### src/rtl/pipe_stage_ctrl_if.sv
// Bundle of slot payloads, hazard requests and PC enable exchanged between
// the MIPS datapath (master) and the inter-stage register controller (slave).
interface pipe_stage_ctrl_if #(
  parameter int NB_STAGES = 4,
  parameter int NB_DATA   = 160
);
  logic [NB_STAGES*NB_DATA-1:0] i_stage_data;
  logic                         i_stall_req;
  logic [NB_STAGES-1:0]         i_flush_req;
  logic                         i_halt_detect;
  logic [NB_STAGES*NB_DATA-1:0] o_stage_data;
  logic [NB_STAGES-1:0]         o_stage_valid;
  logic                         o_pc_en;

  modport master (
    output i_stage_data, i_stall_req, i_flush_req, i_halt_detect,
    input  o_stage_data, o_stage_valid, o_pc_en
  );

  modport slave (
    input  i_stage_data, i_stall_req, i_flush_req, i_halt_detect,
    output o_stage_data, o_stage_valid, o_pc_en
  );
endinterface

### src/rtl/pipe_stage_ctrl.sv
// Uniform inter-stage register bank (IF/ID .. MEM/WB) with stall, flush and
// bubble handling, gated by a run/step/drain/halt sequencer and cycle counter.
module pipe_stage_ctrl #(
  parameter int NB_STAGES = 4,
  parameter int NB_DATA   = 160,
  parameter int NB_CNT    = 32
) (
  input  logic                i_clk,
  input  logic                i_rst,
  input  logic                i_mode,
  input  logic                i_step,
  pipe_stage_ctrl_if.slave    bus,
  output logic [1:0]          o_state,
  output logic                o_halted,
  output logic [NB_CNT-1:0]   o_cycle_count
);

  typedef enum logic [1:0] {
    ST_RUN       = 2'd0,
    ST_WAIT_STEP = 2'd1,
    ST_DRAIN     = 2'd2,
    ST_HALTED    = 2'd3
  } state_t;

  localparam int DRAIN_W = (NB_STAGES > 2) ? $clog2(NB_STAGES) : 1;

  state_t               state_q, state_d;
  logic [DRAIN_W-1:0]   drain_q, drain_d;
  logic [NB_CNT-1:0]    cnt_q;
  logic                 adv;
  logic                 halt_accept;

  logic [NB_DATA-1:0]   slot_data_p0 [NB_STAGES];
  logic [NB_STAGES-1:0] vld_p0;
  logic [NB_DATA-1:0]   slot_data_d  [NB_STAGES];
  logic [NB_STAGES-1:0] vld_d;

  function automatic logic [NB_CNT-1:0] sat_inc(input logic [NB_CNT-1:0] v);
    return (&v) ? v : v + NB_CNT'(1);
  endfunction

  // Advance gate and halt acceptance
  always_comb begin
    adv = 1'b0;
    unique case (state_q)
      ST_RUN:       adv = 1'b1;
      ST_WAIT_STEP: adv = i_step;
      ST_DRAIN:     adv = 1'b1;
      ST_HALTED:    adv = 1'b0;
      default:      adv = 1'b0;
    endcase
  end

  assign halt_accept = adv & bus.i_halt_detect & vld_p0[0] & ~bus.i_stall_req
                     & ~bus.i_flush_req[1] & (state_q != ST_DRAIN);

  // PC must stay frozen while reset is asserted even though the FSM reads RUN.
  assign bus.o_pc_en = ~i_rst & adv & ~bus.i_stall_req
                     & (state_q != ST_DRAIN) & ~halt_accept;

  // Slot next-value selection: flush > stall hold/bubble > drain bubble > load
  always_comb begin
    for (int k = 0; k < NB_STAGES; k++) begin
      slot_data_d[k] = slot_data_p0[k];
      vld_d[k]       = vld_p0[k];
      if (adv) begin
        if (bus.i_flush_req[k]) begin
          slot_data_d[k] = '0;
          vld_d[k]       = 1'b0;
        end else if (k == 0 && bus.i_stall_req) begin
          slot_data_d[k] = slot_data_p0[k];
          vld_d[k]       = vld_p0[k];
        end else if (k == 1 && bus.i_stall_req) begin
          slot_data_d[k] = '0;
          vld_d[k]       = 1'b0;
        end else if (k == 0 && (state_q == ST_DRAIN || halt_accept)) begin
          slot_data_d[k] = '0;
          vld_d[k]       = 1'b0;
        end else begin
          slot_data_d[k] = bus.i_stage_data[k*NB_DATA +: NB_DATA];
          vld_d[k]       = 1'b1;
        end
      end
    end
  end

  // Stage register bank
  always_ff @(posedge i_clk or posedge i_rst) begin
    if (i_rst) begin
      for (int k = 0; k < NB_STAGES; k++) begin
        slot_data_p0[k] <= '0;
      end
      vld_p0 <= '0;
    end else begin
      slot_data_p0 <= slot_data_d;
      vld_p0       <= vld_d;
    end
  end

  for (genvar g = 0; g < NB_STAGES; g++) begin : g_out
    assign bus.o_stage_data[g*NB_DATA +: NB_DATA] = slot_data_p0[g];
  end
  assign bus.o_stage_valid = vld_p0;

  // Sequencer next state; an accepted halt overrides any mode change.
  always_comb begin
    state_d = state_q;
    drain_d = drain_q;
    if (halt_accept) begin
      state_d = ST_DRAIN;
      drain_d = DRAIN_W'(NB_STAGES - 1);
    end else begin
      unique case (state_q)
        ST_RUN: begin
          if (i_mode) state_d = ST_WAIT_STEP;
        end
        ST_WAIT_STEP: begin
          if (!i_mode) state_d = ST_RUN;
        end
        ST_DRAIN: begin
          if (adv) begin
            drain_d = drain_q - DRAIN_W'(1);
            if (drain_q == DRAIN_W'(1)) state_d = ST_HALTED;
          end
        end
        ST_HALTED: state_d = ST_HALTED;
        default:   state_d = ST_RUN;
      endcase
    end
  end

  always_ff @(posedge i_clk or posedge i_rst) begin
    if (i_rst) begin
      state_q <= ST_RUN;
      drain_q <= '0;
      cnt_q   <= '0;
    end else begin
      state_q <= state_d;
      drain_q <= drain_d;
      if (adv) cnt_q <= sat_inc(cnt_q);
    end
  end

  assign o_state       = state_q;
  assign o_halted      = (state_q == ST_HALTED);
  assign o_cycle_count = cnt_q;

endmodule

### src/flat_wrapper.sv
// flat-port wrapper written by rule: the top's interface ports become plain ports
module pipe_stage_ctrl_flat 
#(
  parameter int NB_STAGES = 4,
  parameter int NB_DATA   = 160,
  parameter int NB_CNT    = 32
)
  (i_clk, i_rst, i_mode, i_step, o_state, o_halted, o_cycle_count, bus_i_stage_data, bus_i_stall_req, bus_i_flush_req, bus_i_halt_detect, bus_o_stage_data, bus_o_stage_valid, bus_o_pc_en);
  pipe_stage_ctrl_if #(.NB_STAGES(NB_STAGES), .NB_DATA(NB_DATA)) bus_i ();
  input  logic i_clk;
  input  logic i_rst;
  input  logic i_mode;
  input  logic i_step;
  output logic [1:0] o_state;
  output logic o_halted;
  output logic [NB_CNT-1:0] o_cycle_count;
  input wire logic [$bits(bus_i.i_stage_data)-1:0] bus_i_stage_data;
  input wire logic [$bits(bus_i.i_stall_req)-1:0] bus_i_stall_req;
  input wire logic [$bits(bus_i.i_flush_req)-1:0] bus_i_flush_req;
  input wire logic [$bits(bus_i.i_halt_detect)-1:0] bus_i_halt_detect;
  output wire logic [$bits(bus_i.o_stage_data)-1:0] bus_o_stage_data;
  output wire logic [$bits(bus_i.o_stage_valid)-1:0] bus_o_stage_valid;
  output wire logic [$bits(bus_i.o_pc_en)-1:0] bus_o_pc_en;
  assign bus_i.i_stage_data = bus_i_stage_data;
  assign bus_i.i_stall_req = bus_i_stall_req;
  assign bus_i.i_flush_req = bus_i_flush_req;
  assign bus_i.i_halt_detect = bus_i_halt_detect;
  assign bus_o_stage_data = bus_i.o_stage_data;
  assign bus_o_stage_valid = bus_i.o_stage_valid;
  assign bus_o_pc_en = bus_i.o_pc_en;
  pipe_stage_ctrl #(.NB_STAGES(NB_STAGES), .NB_DATA(NB_DATA), .NB_CNT(NB_CNT)) u_core (.i_clk(i_clk), .i_rst(i_rst), .i_mode(i_mode), .i_step(i_step), .bus(bus_i), .o_state(o_state), .o_halted(o_halted), .o_cycle_count(o_cycle_count));
endmodule
### config.mk
export PLATFORM = asap7
export DESIGN_NAME = pipe_stage_ctrl_flat
export DESIGN_NICKNAME = d
export VERILOG_FILES = /design/src/rtl/pipe_stage_ctrl_if.sv /design/src/rtl/pipe_stage_ctrl.sv /design/src/flat_wrapper.sv
export SDC_FILE = /design/constraint.sdc
export NUM_CORES = 1
export LEC_CHECK = 0
export ABC_AREA = 1
export BUFFER_PORTS_ARGS = -buffer_cell BUFx2_ASAP7_75t_R
export CELL_PAD_IN_SITES_DETAIL_PLACEMENT = 0
export CELL_PAD_IN_SITES_GLOBAL_PLACEMENT = 1
export CORE_AREA = 1 1 44.3 44.5
export CORNER = BC
export DETAILED_ROUTE_END_ITERATION = 6
export DIE_AREA = 0 0 45.3 45.5
export MAX_ROUTING_LAYER = M5
export PLACE_DENSITY_LB_ADDON = 0.12
export SKIP_LAST_GASP = 1
export SYNTH_ARGS = -nofsm -noshare
export SYNTH_HDL_FRONTEND = slang
export SYNTH_SLANG_ARGS = --single-unit
### constraint.sdc
# times in ps, capacitances in fF
create_clock -name i_clk -period 4470 [get_ports i_clk]
set_input_delay 894 -clock i_clk [delete_from_list [all_inputs] [get_ports i_clk]]
set_output_delay 894 -clock i_clk [all_outputs]
set_load 5 [all_outputs]
==> results of run 1 <==
==> state kept, by name, summed over array words and instances, names as in the netlist <==
| register | count |
|---|---|
| u_core.bus.o_stage_data | 640 |
| u_core.bus.o_stage_valid | 4 |
| u_core.drain_q | 2 |
| u_core.o_cycle_count | 32 |
| u_core.o_state | 2 |
==> where the power goes <==
group / total, W / leakage, nW / switching, W / internal [W]
registers: 0.000374 / 72.8 / 0.0000409 / 0.000333
logic: 0.000540 / 130 / 0.000359 / 0.000181
clock network: 0.000239 / 23.2 / 0.0000915 / 0.000147
total: 0.00115 / 226 / 0.000491 / 0.000661
==> metrics by stage <==
step	instance area [sq um]	hold WS, ps	total power (W)
2_1_floorplan	448.2	36.99	0.0007462
3_3_place_gp	548.8	38.48	0.0009230
3_5_place_dp	549.0	38.72	0.0009219
4_1_cts	572.5	39.42	0.001163
5_1_grt	573.4	40.07	0.001194
6_report	573.4	38.95	0.001152
==> layout make-up <==
cell class / count / area, sq um / share of cell area, %
tie: 680 / 29.74 / 5.187
timing repair buffer: 1359 / 100.8 / 17.58
clock buffer: 66 / 22.00 / 3.837
sequential: 680 / 257.8 / 44.95
tap: 401 / 11.69 / 2.039
inverter: 858 / 37.63 / 6.562
multi-input combinational: 890 / 112.3 / 19.59
clock inverter: 10 / 1.458 / 0.2543
==> worst paths after layout <==
check	slack [ps]	endpoint	from
max reg2reg	4018	u_core.bus.o_stage_data[58]$_DFFE_PP0P_	u_core.o_state[0]$_DFFE_PP0P_
min reg2reg	39	u_core.bus.o_stage_data[33]$_DFFE_PP0P_	u_core.bus.o_stage_data[33]$_DFFE_PP0P_
min in group asynchronous	829	u_core.bus.o_stage_data[408]$_DFFE_PP0P_	i_rst
max	2545	bus_o_pc_en	i_step
min	39	u_core.bus.o_stage_data[33]$_DFFE_PP0P_	u_core.bus.o_stage_data[33]$_DFFE_PP0P_
max in group asynchronous	3315	u_core.bus.o_stage_data[172]$_DFFE_PP0P_	i_rst
==> cell families after synthesis <==
logic type	Yosys count	share of synthesized area (%)
AO/OA/AOI/OAI	673	21.50
XOR/XNOR	21	0.8047
buffers and inverters	999	11.62
flip-flops	680	61.59
other	1	0.01045
AND/OR/NAND/NOR	196	4.466
==> routing by layer <==
layer	track usage (%)	part of all wire, %	vias up
M4	7.430	15	841
M6	-	0	0
M2	20.50	35	18200
M7	-	0	-
M1	-	-	11280
M3	16.11	38	2184
M5	6.346	11	0
==> layout by cell type (no fill, tap or decap), types with 7 or more instances in the layout <==
master	count
AND2x2_ASAP7_75t_R	10
AO22x1_ASAP7_75t_R	480
AOI21x1_ASAP7_75t_R	8
BUFx12_ASAP7_75t_R	9
BUFx16f_ASAP7_75t_R	8
BUFx2_ASAP7_75t_R	1336
BUFx24_ASAP7_75t_R	38
BUFx3_ASAP7_75t_R	18
BUFx6f_ASAP7_75t_R	8
BUFx8_ASAP7_75t_R	8
DFFASRHQNx1_ASAP7_75t_R	680
INVx1_ASAP7_75t_R	855
NAND2x1_ASAP7_75t_R	72
NAND3x1_ASAP7_75t_R	10
NOR2x1_ASAP7_75t_R	81
NOR2x2_ASAP7_75t_R	7
OAI21x1_ASAP7_75t_R	16
OAI22x1_ASAP7_75t_R	160
TIEHIx1_ASAP7_75t_R	680
XOR2x2_ASAP7_75t_R	21
==> implementation parameters, run 1 <==
Parameter                              Value

Worst setup path
  Ordered list of cells on the worst path    BUFx2 -> AOI21x1 -> NOR2x2 -> NOR2x2 -> AND3x1 -> BUFx2
  Nature of the critical path endpoint    output port
  Startpoint kind of the worst setup timing path    primary input
  Crit path depth    6
  Critical-path cell with the highest stage delay    AOI21x1_ASAP7_75t_R
  WP data required    3576 ps
  Family of cells with the greatest summed delay on the critical path    simple AND/OR/NAND/NOR gates
  Category of the critical setup timing path    primary input to output port
  Combined buffer and inverter count along the critical path    2
  Critical-path maximum fanout    11
  Arrival time of the worst setup path    1031 ps
  Count of cells along the worst register-to-register path    8
  Highest cell delay on the worst timing path    36 ps

Logic synthesis
  Most frequent cell after synthesis    INVx1_ASAP7_75t_R
  Async set-reset flop share out of synthesis    100.0%
  Number of distinct standard cells referenced by the synthesized netlist    26
  Cell taking the most area after synthesis    DFFASRHQNx1_ASAP7_75t_R
  Predominant post-synthesis flop cell    DFFASRHQNx1_ASAP7_75t_R
  Largest cells by area after synthesis    DFFASRHQNx1_ASAP7_75t_R, AO22x1_ASAP7_75t_R, INVx1_ASAP7_75t_R
  Synth Area per Inst    0.1628 sq um
  List of most frequent post-synthesis cells    INVx1_ASAP7_75t_R, DFFASRHQNx1_ASAP7_75t_R, AO22x1_ASAP7_75t_R
  Total number of yosys warnings    1
  Portion of synthesized cell area occupied by the leading cell type    61.59%
  Seq/Total Area, Yosys    61.59%
  Combined area of all synthesized cells    418.5 sq um
  Seq cells post-synth    680
  Number of cells produced by synthesis    2570

STA
  Setup clock skew after layout    9.198 ps
  Minimum clock period after layout    1925 ps
  Maximum clock rate    519.6 MHz
  RSZ-0062 raised after global routing    no
  Setup TNS    0 ps
  Worst Tran Pin Value    297.9 ps
  Final period utilization    43.05%
  Endpoints failing hold    0
  Final WS setup    2545 ps
  Max-slew violation count    0
  Remaining max-slew budget at the tightest pin    6.912%
  Number of setup violations in the final report    0

Final layout
  Fraction of layout cells with a size suffix above 1    32.71%
  Net count reported at finish    5161
  Synth-to-layout area growth    37.01%
  Number of filler cells placed in the layout    9246
  Number of diodes    0
  Finished Layout Cells    4944
  Final design utilization    30.69%

Power
  Maximum VDD drop    684.5 uV
  Leakage    225.8 nW
  Power per standard cell area    2009 nW/um^2

Global routing
  Overflow left after global routing    0
  Global-route wire length before repair    23620 um
  Global-route usage over all layers    13.00%
  Number of global-route vias before repair    29180
  Maximum number of pins on one net before global-route repair    140

Routing
  M4 wire length    2728 um
  M3 wire length    6812 um
  Initial detailed-routing violation count    623
  Number of search-and-repair iterations in the first detailed-routing pass    4
  WL per Instance    3.624 um
  DRC errors left    0
  ANT nets after route    0
  Vias    32500
  Detailed-route wire length    17920 um
  M2 wire length    6335 um
  Via count normalized by instance count    6.574

Floorplanning
  Effective utilization at floorplan    22.40%
  Chip Width    45.30 um
  Full die area    2061 sq um
  Number of top-level pins    1330
  Core area    1869 sq um
  Site row count    160
  Vertical die dimension    45.50 um

Min path
  Class of the tightest hold or removal check    register to register
  Worst hold path stage count    1

Place
  Weighted congestion reported at the end of routability-driven placement    0.6494
  HPWL Detailed    14030 um
  Total of buffers placed on input and output ports    1329
  Setup WS pre-CTS    2547 ps
  Number of placed instances, taps included    4865

CTS
  Maximum level of the CTS H-tree    2
  Clock tree from TritonCTS    done
  Clock insertion delay at the later pin of the skew report    77 ps
  Sink Count    680
  Setup repair bufs after CTS    0
  Hold Buf Count CTS    0
  CTS clock-pin slew for the worst setup and hold paths    14 ps
  Number of resized instances in the post-cts repair step    0
  Clk buf depth    3
  Clock Root Buffer    BUFx16f_ASAP7_75t_R
  Clock buffer count from CTS    42

Run
  Reported max-cap violation count    0

Outcome
  Run status    completed
Note: power is estimated with default switching activity, not from simulation.
==> inputs of run 2 (changes only) <==
==> constraint.sdc (replaced) <==
# times in ps, capacitances in fF
create_clock -name i_clk -period 1810 [get_ports i_clk]
set_input_delay 362 -clock i_clk [delete_from_list [all_inputs] [get_ports i_clk]]
set_output_delay 362 -clock i_clk [all_outputs]
set_load 5 [all_outputs]
==> run 2 against run 1 <==
Against the previous run:
- the run now ends with max-slew violations unresolved
- global-route usage about the same
- combinational power grew 150%
- clock power rose by 130%
- count of clock-buffer cells in the layout shrank 1
- sequential power rose by 150%
- first-iteration DRC count rose by 6.6%
- hold slack better by 0.12 ps
- utilization shrank 0.12 points
- largest cell class unchanged
==> implementation parameters, run 2 (synthesized netlist as in run 1, its figures left out) <==
Parameter                              Value

Worst setup path
  Category of the critical setup timing path    primary input to output port
  Nature of the critical path endpoint    output port
  Arrival time of the worst setup path    516 ps
  Startpoint kind of the worst setup timing path    primary input
  WP data required    1448 ps
  Critical-path maximum fanout    67
  Ordered list of cells on the worst path    BUFx2 -> AOI21x1 -> BUFx3 -> NOR2x1 -> AND3x1 -> BUFx2
  Critical-path cell with the highest stage delay    BUFx3_ASAP7_75t_R
  Most frequent CP cell    BUFx2_ASAP7_75t_R
  Highest cell delay on the worst timing path    50 ps

Power
  Maximum VDD drop    1887 uV
  Proportion of power drawn by flip-flops and latches    32.9%
  Final total power    0.002813 W
  Internal    0.001605 W
  Power dissipated by switching net loads    0.001208 W
  Switching share of power    42.94%
  Power per standard cell area    4926 nW/um^2
  Portion of total power attributed to the clock network    20.0%
  Portion of total power attributed to combinational logic    47.2%
  Leakage    223.7 nW

Routing
  ANT nets after route    0
  WL per Instance    3.647 um
  Detailed-route wire length    18000 um
  Via count normalized by instance count    6.622
  DRC errors left    0
  Vias    32680
  Number of search-and-repair iterations in the first detailed-routing pass    4
  Initial detailed-routing violation count    664

Place
  Total of buffers placed on input and output ports    1329
  Number of placed instances, taps included    4860
  Placed cell areas    548.7 sq um
  Weighted congestion reported at the end of routability-driven placement    0.6552
  HPWL Detailed    14050 um

Final layout
  Top library cells by usage in the layout, fill and taps aside    BUFx2_ASAP7_75t_R, INVx1_ASAP7_75t_R, DFFASRHQNx1_ASAP7_75t_R, TIEHIx1_ASAP7_75t_R, AO22x1_ASAP7_75t_R
  Net count reported at finish    5155
  Cell area after layout    571.1 sq um
  Number of diodes    0
  Fraction of layout cells with a size suffix above 1    32.56%
  Leading cell type in the layout, fill and taps excluded    BUFx2_ASAP7_75t_R
  Number of filler cells placed in the layout    9244
  Final design utilization    30.56%
  Area of the multi-input gates    112.3 sq um
  Synth-to-layout area growth    36.46%
  Max FFs per register    640
  Finished Layout Cells    4934
  Seq. cell area    257.8 sq um

CTS
  Clock buffer count from CTS    42
  Maximum level of the CTS H-tree    2
  Clock Root Buffer    BUFx16f_ASAP7_75t_R
  Setup repair bufs after CTS    0
  Hold Buf Count CTS    0
  Clk buf depth    3
  Number of resized instances in the post-cts repair step    0
  CTS clock-pin slew for the worst setup and hold paths    12 ps
  Clock insertion delay at the later pin of the skew report    72 ps
  Clock tree from TritonCTS    done
  Sink Count    680

Floorplanning
  Vertical die dimension    45.50 um
  Number of top-level pins    1330
  Chip Width    45.30 um
  Effective utilization at floorplan    22.40%
  Site row count    160
  Core area    1869 sq um
  Full die area    2061 sq um

Outcome
  Run status    complete, but fails checks
  Violations in the final reports    max-slew violations

Global routing
  Maximum number of pins on one net before global-route repair    140
  Overflow left after global routing    0
  Number of global-route vias before repair    28980
  Global-route wire length before repair    23700 um
  Global-route usage over all layers    13.05%

STA
  RSZ-0062 raised after global routing    no
  Setup TNS    0 ps
  Remaining max-slew budget at the tightest pin    -16.72%
  Worst Tran Pin Value    373.5 ps
  Endpoints failing hold    0
  Setup clock skew after layout    8.068 ps
  Final period utilization    48.52%
  Minimum clock period after layout    878.1 ps
  Maximum clock rate    1139 MHz
  Number of setup violations in the final report    0
  Max-slew violation count    68

Run
  Reported max-cap violation count    0

Min path
  Class of the tightest hold or removal check    register to register
run 2: final timing paths:
path / cells past startpoint / end / start / slack [ps]
setup reg to reg: 7 / u_core.bus.o_stage_data[44]$_DFFE_PP0P_ / u_core.o_state[0]$_DFFE_PP0P_ / 1329
hold reg to reg: 1 / u_core.bus.o_stage_valid[0]$_DFFE_PP0P_ / u_core.bus.o_stage_valid[0]$_DFFE_PP0P_ / 39
hold / removal: 1 / u_core.bus.o_stage_valid[0]$_DFFE_PP0P_ / u_core.bus.o_stage_valid[0]$_DFFE_PP0P_ / 39
setup / recovery: 6 / bus_o_pc_en / i_step / 932
max in group asynchronous: 5 / u_core.bus.o_stage_data[81]$_DFFE_PP0P_ / i_rst / 1247
min in group asynchronous: 3 / u_core.bus.o_stage_data[204]$_DFFE_PP0P_ / i_rst / 314
run 2: power groups by stage:
| stage | clock network (W) | logic [W] | registers, W |
|---|---|---|---|
| finish | 0.000561 | 0.00133 | 0.000924 |
| global route | 0.000587 | 0.00139 | 0.000935 |
| CTS | 0.000571 | 0.00134 | 0.000925 |
| detailed placement | 0 | 0.00134 | 0.000934 |
| global placement | 0 | 0.00134 | 0.000935 |
| floorplan | 0 | 0.000897 | 0.000934 |
run 2: per-stage QoR:
stage / worst slack (ps) / hold slack, ps
CTS: 916.2 / 39.32
floorplan: 241.3 / 36.99
global placement: 915.7 / 38.37
global route: 917.4 / 39.90
detailed placement: 916.0 / 38.72
finish: 931.9 / 39.07
run 2: final cells by class:
| class | count | area share, % |
|---|---|---|
| Sequential cell | 680 | 45.14 |
| Multi-Input combinational cell | 890 | 19.67 |
| Timing Repair Buffer | 1353 | 17.54 |
| Inverter | 858 | 6.597 |
| Tie cell | 680 | 5.208 |
| Clock buffer | 65 | 3.653 |
| Tap cell | 401 | 2.047 |
| Clock inverter | 7 | 0.1583 |
run 2: worst max-delay path, delay by kind of cell:
kind / cells / cell delay, ps
AO/OA/AOI/OAI: 1 / 14
buffers and inverters: 3 / 81
AND/OR/NAND/NOR: 2 / 55
run 2: routing by layer:
metal / routed length, um / part of all wire, % / vias to the layer above / track usage (%)
M1: - / - / 11260 / -
M2: 6216 / 35 / 18280 / 20.23
M3: 6799 / 38 / 2258 / 16.00
M4: 2882 / 16 / 881 / 7.894
M5: 2098 / 12 / 0 / 6.523
M6: 0 / 0 / 0 / -
M7: 0 / 0 / - / -
==> inputs of run 3 (changes only) <==
==> constraint.sdc (replaced) <==
# times in ps, capacitances in fF
create_clock -name i_clk -period 800 [get_ports i_clk]
set_input_delay 160 -clock i_clk [delete_from_list [all_inputs] [get_ports i_clk]]
set_output_delay 160 -clock i_clk [all_outputs]
set_load 5 [all_outputs]
==> run 3 against run 2 <==
Against the previous run:
- the flow now finishes without violations
- global-route usage about the same
- routed wire length increased by 0.22%
- hold slack got worse by 0.16 ps
- register-to-register slack got worse by 900 ps
- count of clock-buffer cells in the layout increased by 2
- sequential share of layout area decreased by 0.14 points
- sequential power increased by 130%
- design area increased by 0.32%
- power increased by 130%
- final cell count increased by 0.12%
- critical endpoint unchanged
==> implementation parameters, run 3 (synthesized netlist as in run 1, its figures left out) <==
Parameter                              Value

Routing
  M4 wire length    2767 um
  Via count normalized by instance count    6.661
  Initial detailed-routing violation count    674
  Vias    32900
  DRC errors left    0
  M3 wire length    7068 um
  ANT nets after route    0
  M2 wire length    6386 um
  Number of search-and-repair iterations in the first detailed-routing pass    4
  WL per Instance    3.651 um
  Detailed-route wire length    18040 um

CTS
  Sink Count    680
  Clock buffer count from CTS    41
  Clk buf depth    3
  Hold Buf Count CTS    0
  CTS clock-pin slew for the worst setup and hold paths    13 ps
  Maximum level of the CTS H-tree    2
  Number of resized instances in the post-cts repair step    0
  Clock insertion delay at the later pin of the skew report    74 ps
  Setup repair bufs after CTS    0
  Clock Root Buffer    BUFx16f_ASAP7_75t_R
  Clock tree from TritonCTS    done

Worst setup path
  R2R Path Start    u_core.o_state[1]$_DFFE_PP0P_
  Critical-path maximum fanout    27
  Family of cells with the greatest summed delay on the critical path    buffers and inverters
  Highest cell delay on the worst timing path    27 ps
  Category of the critical setup timing path    primary input to output port
  Combined buffer and inverter count along the critical path    3
  Count of cells along the worst register-to-register path    7
  Reg-to-reg endpoint    u_core.bus.o_stage_data[141]$_DFFE_PP0P_
  WP data required    640 ps
  Arrival time of the worst setup path    305 ps
  Ordered list of cells on the worst path    BUFx2 -> AOI21x1 -> BUFx16f -> NOR2x2 -> NOR2x2 -> AND3x1 -> BUFx2
  Reg-to-reg slack, setup    434 ps
  Critical-path cell with the highest stage delay    AOI21x1_ASAP7_75t_R
  Nature of the critical path endpoint    output port
  Startpoint kind of the worst setup timing path    primary input

Floorplanning
  Chip Width    45.30 um
  Core area    1869 sq um
  Site row count    160
  Number of top-level pins    1330
  Effective utilization at floorplan    22.40%
  Full die area    2061 sq um
  Vertical die dimension    45.50 um

Min path
  Class of the tightest hold or removal check    register to register
  Startpoint of the tightest hold check path    u_core.bus.o_stage_valid[0]$_DFFE_PP0P_
  Worst hold path stage count    1
  Worst min-delay path endpoint    u_core.bus.o_stage_valid[0]$_DFFE_PP0P_

Power
  Portion of total power attributed to the clock network    20.7%
  Final total power    0.006429 W
  Leakage    226.2 nW
  Power per standard cell area    11220 nW/um^2
  Portion of total power attributed to combinational logic    46.9%
  Power dissipated by switching net loads    0.002740 W
  Switching share of power    42.63%
  Maximum VDD drop    4288 uV
  Internal    0.003688 W
  Proportion of power drawn by flip-flops and latches    32.5%

Outcome
  Run status    completed

STA
  Setup clock skew after layout    10.41 ps
  Endpoints failing hold    0
  Minimum clock period after layout    465.3 ps
  Number of setup violations in the final report    0
  RSZ-0062 raised after global routing    no
  Final WS setup    334.7 ps
  Setup TNS    0 ps
  Final period utilization    58.16%
  Max-slew violation count    0
  Maximum clock rate    2149 MHz
  Remaining max-slew budget at the tightest pin    2.996%
  Worst Tran Pin Value    310.4 ps

Final layout
  Number of diodes    0
  Fraction of layout cells with a size suffix above 1    32.65%
  Finished Layout Cells    4940
  Net count reported at finish    5158
  Top library cells by usage in the layout, fill and taps aside    BUFx2_ASAP7_75t_R, INVx1_ASAP7_75t_R, DFFASRHQNx1_ASAP7_75t_R, TIEHIx1_ASAP7_75t_R, AO22x1_ASAP7_75t_R
  Max FFs per register    640
  Leading cell type in the layout, fill and taps excluded    BUFx2_ASAP7_75t_R
  Synth-to-layout area growth    36.90%

Place
  Weighted congestion reported at the end of routability-driven placement    0.6455
  Total of buffers placed on input and output ports    1329
  Number of placed instances, taps included    4864
  Setup WS pre-CTS    339.0 ps
  HPWL Detailed    14130 um

Global routing
  Global-route wire length before repair    23660 um
  Maximum number of pins on one net before global-route repair    127
  Global-route usage over all layers    13.04%
  Overflow left after global routing    0
  Number of global-route vias before repair    28840

Run
  Reported max-cap violation count    0
## run 3: cell count changes in the layout (fill, tap and decap cells not counted), sizes merged
cell,before,now
BUF,1418,1424
INV,864,865
CKINVDC,1,0
## run 3: area by class of cell
cell class              instances  area [sq um]
fillers                      9079          1296
flip-flops and latches        680         257.8
multi-input cells             890         112.3
repair buffers               1357         100.8
inverters                     858         37.78
tie cells                     680         29.74
clock buffers                  67         22.23
well taps                     401         11.69
clock inverters                 7        0.6269
## run 3: worst max path at each step
stage	depth (start not counted)	to	startpoint
after floorplan	2	bus_o_pc_en	i_rst
after global placement	6	bus_o_pc_en	i_step
after detailed placement	7	bus_o_pc_en	i_step
after CTS	7	bus_o_pc_en	i_step
after global routing	7	bus_o_pc_en	i_step
final	7	bus_o_pc_en	i_step
## run 3: routing by layer
metal | global-route usage, % | vias up | part of all wire (%)
M1 | - | 11270 | -
M2 | 20.78 | 18490 | 35
M3 | 16.49 | 2294 | 39
M4 | 7.539 | 855 | 15
M5 | 5.597 | 0 | 10
M6 | - | 0 | 0
M7 | - | - | 0
## run 3: through the flow
| step | instance area (sq um) | hold WS [ps] | util (%) |
|---|---|---|---|
| final | 573.0 | 38.91 | 30.66 |
| after global routing | 573.0 | 39.51 | 30.66 |
| after CTS | 572.3 | 39.06 | 30.63 |
| after detailed placement | 549.4 | 38.30 | 29.40 |
| after global placement | 549.1 | 38.39 | 29.39 |
| after floorplan | 448.3 | 36.99 | - |
## run 3: worst register-to-register path: stages, from the launching register on
cell                     delay (ps)
DFFASRHQNx1_ASAP7_75t_R          57
AOI21x1_ASAP7_75t_R              34
BUFx16f_ASAP7_75t_R              28
NOR2x2_ASAP7_75t_R               20
NOR2x2_ASAP7_75t_R               15
NAND3x2_ASAP7_75t_R              43
BUFx6f_ASAP7_75t_R               36
OAI22x1_ASAP7_75t_R             119
## run 3: power groups by stage
stage          combinational [W]  sequential, W  clock [W]
2_1_floorplan            0.00203        0.00210          0
3_3_place_gp             0.00304        0.00211          0
3_5_place_dp             0.00304        0.00211          0
4_1_cts                  0.00305        0.00209    0.00135
5_1_grt                  0.00316        0.00211    0.00139
6_report                 0.00301        0.00209    0.00133
